**config.mk**
```make
export PLATFORM = asap7
export DESIGN_NAME = alu_flag_stack
export DESIGN_NICKNAME = d
export VERILOG_FILES = /design/src/rtl/alu_flag_stack.sv
export SDC_FILE = /design/constraint.sdc
export NUM_CORES = 1
export LEC_CHECK = 0
export BUFFER_PORTS_ARGS = -buffer_cell BUFx2_ASAP7_75t_R
export CAP_MARGIN = 0
export CORE_MARGIN = 0.5
export CORE_UTILIZATION = 35
export CORNER = BC
export CTS_BUF_LIST = BUFx2_ASAP7_75t_R
export CTS_CLUSTER_SIZE = 12
export DETAILED_ROUTE_END_ITERATION = 7
export PLACE_DENSITY_LB_ADDON = 0.05
export SYNTH_ARGS = -nofsm -noshare
export SYNTH_HDL_FRONTEND = slang
export SYNTH_SLANG_ARGS = --single-unit
export TNS_END_PERCENT = 30
```
**constraint.sdc**
```tcl
# times in ps, capacitances in fF
create_clock -name clk -period 250 [get_ports clk]
set_clock_uncertainty 10 [all_clocks]
set_input_delay 0 -clock clk [delete_from_list [all_inputs] [get_ports clk]]
set_output_delay 0 -clock clk [all_outputs]
set_load 3 [all_outputs]
```
**src/rtl/alu_flag_stack.sv**
```systemverilog
// Save/restore stack for the ALU condition flags and the interrupt-enable bit.
// Push is single-cycle; pop reads synchronously and then issues a one-cycle restore strobe.
module alu_flag_stack #(
  parameter int DEPTH = 16,
  parameter int CNT_W = 5
) (
  input  logic             clk,
  input  logic             rst,
  input  logic             push,
  input  logic             pop,
  input  logic             flag_z,
  input  logic             flag_c,
  input  logic             flag_n,
  input  logic             flag_v,
  input  logic             ie_in,
  output logic [3:0]       flag_dout,
  output logic             flag_wr,
  output logic             ie_dout,
  output logic             ie_wr,
  output logic             busy,
  output logic [CNT_W-1:0] level,
  output logic             empty,
  output logic             full,
  input  logic             err_clr,
  output logic             ovf_err,
  output logic             unf_err,
  output logic             proto_err
);

  localparam int AW     = (DEPTH > 1) ? $clog2(DEPTH) : 1;
  localparam int Z_FLAG = 0;
  localparam int C_FLAG = 1;
  localparam int N_FLAG = 2;
  localparam int V_FLAG = 3;

  typedef enum logic [1:0] {IDLE, RD, WR} state_t;

  state_t           state, state_nxt;
  logic [4:0]       mem [DEPTH];
  logic [AW-1:0]    rd_addr_p0;
  logic [4:0]       rd_data_p1;
  logic             do_push, do_pop;
  logic             ovf_set, unf_set, proto_set;
  logic [CNT_W-1:0] level_nxt;

  // Requests are only honoured in IDLE; a simultaneous push is dropped in favour of the pop.
  always_comb begin
    state_nxt = state;
    do_push   = 1'b0;
    do_pop    = 1'b0;
    ovf_set   = 1'b0;
    unf_set   = 1'b0;
    proto_set = 1'b0;
    level_nxt = level;
    busy      = 1'b0;
    flag_wr   = 1'b0;
    ie_wr     = 1'b0;
    case (state)
      IDLE: begin
        if (pop) begin
          proto_set = push;
          if (empty) begin
            unf_set = 1'b1;
          end else begin
            do_pop    = 1'b1;
            level_nxt = level - CNT_W'(1);
            state_nxt = RD;
          end
        end else if (push) begin
          if (full) begin
            ovf_set = 1'b1;
          end else begin
            do_push   = 1'b1;
            level_nxt = level + CNT_W'(1);
          end
        end
      end
      RD: begin
        busy      = 1'b1;
        proto_set = push | pop;
        state_nxt = WR;
      end
      WR: begin
        busy      = 1'b1;
        flag_wr   = 1'b1;
        ie_wr     = 1'b1;
        proto_set = push | pop;
        state_nxt = IDLE;
      end
      default: state_nxt = IDLE;
    endcase
  end

  always_ff @(posedge clk) begin
    if (rst) begin
      state     <= IDLE;
      level     <= '0;
      empty     <= 1'b1;
      full      <= 1'b0;
      ovf_err   <= 1'b0;
      unf_err   <= 1'b0;
      proto_err <= 1'b0;
    end else begin
      state     <= state_nxt;
      level     <= level_nxt;
      empty     <= (level_nxt == '0);
      full      <= (level_nxt == CNT_W'(DEPTH));
      ovf_err   <= (ovf_err & ~err_clr) | ovf_set;
      unf_err   <= (unf_err & ~err_clr) | unf_set;
      proto_err <= (proto_err & ~err_clr) | proto_set;
    end
  end

  // Stage p0: write on push, latch the top-of-stack address on pop.
  always_ff @(posedge clk) begin
    if (do_push)
      mem[level[AW-1:0]] <= {ie_in, flag_v, flag_n, flag_c, flag_z};
    if (do_pop)
      rd_addr_p0 <= level[AW-1:0] - AW'(1);
  end

  // Stage p1: synchronous read; the register holds the restored entry until the next pop.
  always_ff @(posedge clk) begin
    if (rst)
      rd_data_p1 <= '0;
    else if (state == RD)
      rd_data_p1 <= mem[rd_addr_p0];
  end

  assign flag_dout[Z_FLAG] = rd_data_p1[0];
  assign flag_dout[C_FLAG] = rd_data_p1[1];
  assign flag_dout[N_FLAG] = rd_data_p1[2];
  assign flag_dout[V_FLAG] = rd_data_p1[3];
  assign ie_dout           = rd_data_p1[4];

endmodule

```
==> run metrics, run 1 <==
Fill cells 1012; hpwl dp between 1000 and 1500 um; CP top delay family simple AND/OR/NAND/NOR gates; crit end category flip-flop; hold-critical path depth 5; Setup Crit Path Kind flip-flop to flip-flop; Slew @ Worst Pin 100 ps; share of layout cells above drive strength 1 between 30% and 40%; #FFs+latches synth 101; DRT iter0 DRCs 143; final core utilization just under 40%; Crit-path slowest cell DFFHQNx1; Simple-Gate Fraction of Synth Area between 20% and 30%; Lkg Pwr between 40 and 50 nW; outcome finished, final reports clean; syn avg cell area 0.127 um^2; Setup WS pre-CTS 30.4 ps; Critical R2R Capture mem[6][4]; vias in the first global route 4379; top cell type by total area after synthesis DFFHQNx1; final hold viol count 0; Worst EP required 284 ps; largest family of logic cells by synthesized area simple AND/OR/NAND/NOR gates; Max Slew Vio Count 0; Fmax achieved 4470 MHz; final setup fails 0; Reg power frac 43.9%; syn nets 576; CTS tree built; first-pass GRT wire length around 2300 um; largest cells by area after synthesis DFFHQNx1, NAND2x1, OA211x2; clock share of power 10.8%; Reg clk slew, reported paths just under 40 ps; Worst path depth 5; Pwr Total 2.62 mW; Clock Tree Buf Depth 2; XOR/XNOR share of the synthesized area under 10%; placeable core area 200 um^2; post-route ant nets 0; clock sinks 101; Antenna diodes 0; Initial Util 35.8%; via count roughly 4900; Buffers & Inverters on Critical Path 1; compound-cell area share of the yosys netlist a little over a fifth; GPL Wtd Cong 0.555; hold_sp ie_in; Mapped Cells 566; Distinct cells, synth 32; Worst EP arrival 258 ps; Worst Hold End mem[5][4]; # IOs 28; worst path cell trace INVx2, OR5x1, OR2x2, NAND2x1, OA21x2; grt total ovfl 0; DR DRC count 0; I/O Buffers 27; min Tclk post-route 224 ps; Slew HR 68.7%; die area approximately 230 um^2; Max Cap Viol 0; Peak VDD IR 6.53 mV; Adder-Cell Fraction of Synth Area 0%; area grow syn2layout 10.1%; post-DR wirelength/cell 2.10 um; final worst slack around 26 ps; r2r startpoint level[0]; Die Span X between 15 and 20 um; Cells after DPL 670; worst hold-check path type primary input to flip-flop; length in cells of the worst reg-to-reg path 5; CTS H-tree depth 3; Worst Path Max Fanout 11; vias per inst 6.73; Final nets 627; Power Dens Cells between 30000 and 40000 nW/um^2; switching pwr between 0.9 and 1 mW; setup TNS 0 ps; Hold-fix buffers, CTS 40; DR pass1 iterations 3; YS warnings 1; Setup crit start kind flip-flop; Tcrit/Tclk final 89.5%; fin cells 725; fraction of registers with async set/reset 0%; post-CTS setup repair buffer count 0; total track usage 8.16%; Setup crit start level[0]; RSZ-0062 raised after global routing false; Row Count between 50 and 60; CTS root buffer BUFx2; final WL 1520 um; CP max stage delay a little over 70 ps; die outline height 15.3 um; Synth Flop Type DFFHQNx1; area fraction of the dominant cell type after synthesis 41.1%; CTS buffer count 9; largest net degree at the start of global routing 29; Seq/Total Area, Yosys approximately two fifths; Switching Share a little over a third; internal power 1.69 mW; combinational share of power 45.3%; CTS resizes 0; mapped cell area 71.7 um^2; R2R setup slack 26 ps; Worst-Skew Late Latency 52 ps
==> worst reg2reg max path: stages, from the launching register on <==
cell	delay, ps
DFFHQNx1	71
INVx2	22
OR5x1	44
OR2x2	36
NAND2x1	16
OA21x2	17
==> power groups by stage <==
stage	clock, mW	combinational [mW]	sequential [mW]
3_3_place_gp	0	1.17	1.18
5_1_grt	0.308	1.24	1.17
2_1_floorplan	0	1.08	1.12
3_5_place_dp	0	1.17	1.18
6_report	0.284	1.19	1.15
4_1_cts	0.293	1.19	1.15
==> cell usage after synthesis (3+ instances only) <==
cell	n
DFFHQNx1	101
NAND2x1	89
INVx1	60
NOR2x1	53
OA211x2	45
OA21x2	43
AO21x1	42
BUFx2	21
OR4x1	16
BUFx3	13
AO21x2	10
OR3x1	9
XNOR2x2	9
OR2x2	8
AND2x2	6
AND4x1	6
AND3x1	5
INVx2	4
OR5x1	4
AND4x2	3
AOI21x1	3
BUFx6f	3
==> area by class of cell <==
class	count	area (um^2)	area share (%)
timing repair buffer	77	5.93	7.52
clock buffer	10	0.729	0.923
multi-input combinational	364	36.3	46.0
clock inverter	5	0.642	0.813
tap	104	3.03	3.84
inverter	64	2.86	3.62
sequential	101	29.5	37.3
==> through the flow <==
stage          cell area [um^2]  hold slack, ps
2_1_floorplan              71.7           -6.42
3_3_place_gp               74.7            11.3
3_5_place_dp               74.7            11.3
4_1_cts                    79.0            2.94
5_1_grt                    79.0            2.60
6_report                   79.0            5.42
==> per-layer routing <==
layer	wire (um)	GRT usage (%)	vias up	share of wire (%)
M1	-	-	1989	-
M2	672	19.8	2681	44
M3	742	16.3	176	49
M4	72	1.82	33	4.7
M5	31	1.71	0	2.0
M6	0	0	0	0
M7	0	0	-	0
==> cells by family after synthesis <==
kind of cell | count (synthesis)
and+or+nand+nor | 206
AOI/OAI and AO/OA | 148
DFF | 101
buffers and inverters | 101
xor gates and xnor gates | 10
==> layout by cell type (no fill, tap or decap), types with 2 or more instances in the layout <==
| cell type | count |
|---|---|
| BUFx2 | 77 |
| OA211x2 | 45 |
| INVx3 | 2 |
| OR4x1 | 16 |
| BUFx3 | 7 |
| DFFHQNx1 | 100 |
| OR2x2 | 8 |
| AND5x2 | 2 |
| OA21x2 | 43 |
| OR3x1 | 9 |
| OR5x1 | 4 |
| AND3x1 | 5 |
| INVx1 | 60 |
| AND2x2 | 6 |
| OA22x2 | 2 |
| XNOR2x2 | 9 |
| BUFx6f | 3 |
| AO21x1 | 42 |
| INVx2 | 5 |
| AND5x1 | 2 |
| NOR2x1 | 53 |
| AO21x2 | 10 |
| AND4x2 | 3 |
| AOI21x1 | 3 |
| NAND2x1 | 89 |
| AND4x1 | 6 |
==> worst max path at each step <==
stage / endpoint / slack (ps)
2_1_floorplan: full / 44
3_3_place_gp: mem[6][4] / 30
3_5_place_dp: mem[6][0] / 30
4_1_cts: mem[6][2] / 26
5_1_grt: mem[6][2] / 16
6_report: mem[6][4] / 26
==> registers in the layout, summed over array words and instances (netlist names) <==
register / count
empty: 1
level: 5
mem: 80
proto_err: 1
full: 1
unf_err: 1
rd_addr_p0: 4
rd_data_p1: 5
ovf_err: 1
state: 2
Power figures use the tool's default switching activity.
==> inputs of run 2 (changes only) <==
--- a/config.mk
+++ b/config.mk
@@ -7,7 +7,6 @@
 export LEC_CHECK = 0
 export BUFFER_PORTS_ARGS = -buffer_cell BUFx2_ASAP7_75t_R
 export CAP_MARGIN = 0
-export CORE_MARGIN = 0.5
 export CORE_UTILIZATION = 35
 export CORNER = BC
 export CTS_BUF_LIST = BUFx2_ASAP7_75t_R
==> run 2 against run 1 <==
Die area increased by 13%. Count of clock-buffer cells in the layout shrank 1. Worst setup slack lost 3.6 ps. Power shrank 0.48%. Critical path depth is 1 higher. Combinational power about the same. Critical endpoint is now mem[12][2].
==> run metrics, run 2 (synthesis results as in run 1) <==
hold-critical path depth 6 (was 5); final WL 1550 um (was 1520 um); Worst EP required 286 ps (was 284 ps); CP max stage delay 59 ps (was 71 ps); die area 266 um^2 (was 234 um^2); Clock Tree Buf Depth 2 (unchanged); hpwl dp 1080 um (was 1040 um); via count 4850 (was 4879); Worst-Skew Late Latency 53 ps (was 52 ps); most frequent cells in the layout DFFHQNx1, NAND2x1, BUFx2, INVx1, NOR2x1 (unchanged); DR DRC count 0 (unchanged); # IOs 28 (unchanged); first-pass GRT wire length 2420 um (was 2320 um); vias in the first global route 4530 (was 4379); grt total ovfl 0 (unchanged); Max Cap Viol 0 (unchanged); Lkg Pwr 49.0 nW (was 49.5 nW); CTS H-tree depth 3 (unchanged); area grow syn2layout 9.50% (was 10.1%); I/O Buffers 27 (unchanged); Antenna diodes 0 (unchanged); Row Count 52 (unchanged); final hold viol count 0 (unchanged); CTS tree built (unchanged); M4 usage in global routing 1.70% (was 1.82%); largest net degree at the start of global routing 48 (was 29); Worst path depth 6 (was 5); Setup crit start kind flip-flop (unchanged); post-DR wirelength/cell 2.15 um (was 2.10 um); Initial Util 35.8% (unchanged); Tcrit/Tclk final 91.0% (was 89.5%); outcome finished, final reports clean (unchanged); min Tclk post-route 227 ps (was 224 ps); global route hottest layer M2 (unchanged); crit end category flip-flop (unchanged); M2 usage 17.4% (was 19.8%); Buffers & Inverters on Critical Path 1 (unchanged); Worst EP arrival 263 ps (was 258 ps); vias per inst 6.73 (about the same); clock sinks 101 (unchanged); area of placed instances 74.3 um^2 (was 74.7 um^2); total track usage 7.33% (was 8.16%); Peak VDD IR 6.00 mV (was 6.53 mV); Multi-input gate area 36.3 um^2 (unchanged); RSZ-0062 raised after global routing false (unchanged); setup TNS 0 ps (unchanged); Fmax achieved 4400 MHz (was 4470 MHz); grt M3 use 14.9% (was 16.3%); final setup fails 0 (unchanged); Slew @ Worst Pin 87.5 ps (was 100 ps); DRT iter0 DRCs 113 (was 143); die outline height 16.3 um (was 15.3 um); CP top delay family simple AND/OR/NAND/NOR gates (unchanged); Power Dens Cells 33200 nW/um^2 (about the same); share of layout cells above drive strength 1 36.5% (was 36.9%); GPL Wtd Cong 0.539 (was 0.555); fin cells 721 (was 725); placeable core area 200 um^2 (unchanged); Final nets 622 (was 627); most used cell, CP NAND2x1; worst path cell trace AND4x2, NAND2x1, OR3x1, NAND2x1, OA21x2, BUFx2 (was INVx2, OR5x1, OR2x2, NAND2x1, OA21x2); Fill cells 1048 (was 1012); Worst Path Max Fanout 10 (was 11); CTS root buffer BUFx2 (unchanged); Reg clk slew, reported paths 38 ps (was 39 ps); Setup Crit Path Kind flip-flop to flip-flop (unchanged); FF/Latch Area 29.5 um^2 (unchanged); CTS buffer count 9 (unchanged); Crit-path slowest cell DFFHQNx1 (unchanged); length in cells of the worst reg-to-reg path 6 (was 5); post-route ant nets 0 (unchanged); CTS resizes 0 (unchanged); Max Slew Vio Count 0 (unchanged); max FFs per register 80 (unchanged); most common cell after layout, fill and taps aside DFFHQNx1 (unchanged); DR pass1 iterations 5 (was 3); Die Span X 16.3 um (was 15.3 um); Cells after DPL 667 (was 670); Slew HR 72.6% (was 68.7%); post-route cell area 78.5 um^2 (was 79.0 um^2); worst hold-check path type primary input to flip-flop (unchanged)
## run 2: changes by cell type in the layout (fill, tap and decap cells not counted), sizes merged
cell  previous run  this run
INV             68        70
BUF             87        81
## run 2: worst paths after layout
path	start	to	slack (ps)
worst min-delay path	push	level[1]	7
worst min register to register	mem[10][1]	mem[10][1]	36
worst max register to register	state[0]	mem[12][2]	23
worst max-delay path	state[0]	mem[12][2]	23
## run 2: worst reg2reg max path, delay by kind of cell, from the launching register on
kind	cells	stage delay, ps
flops	1	59
compound gates	1	17
simple gates	4	122
buf+inv	1	13
## run 2: per-layer routing
metal / wire length, um / vias to the layer above
M1: - / 1980
M2: 680 / 2670
M3: 766 / 172
M4: 70 / 28
M5: 31 / 0
M6: 0 / 0
M7: 0 / -
## run 2: layout make-up
| class | instances | share of cell area, % |
|---|---|---|
| clock inverter | 7 | 1.02 |
| timing repair buffer | 72 | 6.89 |
| multi-input combinational | 364 | 46.2 |
| inverter | 64 | 3.64 |
| sequential | 101 | 37.5 |
| tap | 104 | 3.86 |
| clock buffer | 9 | 0.836 |
## run 2: per-stage QoR
stage	hold slack, ps	total power, mW	setup slack, ps	util (%)
floorplan	-6.42	2.20	44.5	-
global placement	11.1	2.33	35.7	37.1
detailed placement	11.1	2.32	34.9	37.1
CTS	3.70	2.63	23.1	39.2
global route	3.02	2.70	13.0	39.2
finish	6.52	2.61	22.6	39.2
## run 2: power by group
part	switching, mW	total, mW	internal [mW]
combinational	0.528	1.17	0.647
clock	0.223	0.292	0.0689
sequential	0.187	1.14	0.954
total	0.938	2.61	1.67
## run 2: repair_timing
action	in CTS	in global routing
setup buffers	0	0
hold endpoints to repair	100	0
hold buffers	38	0
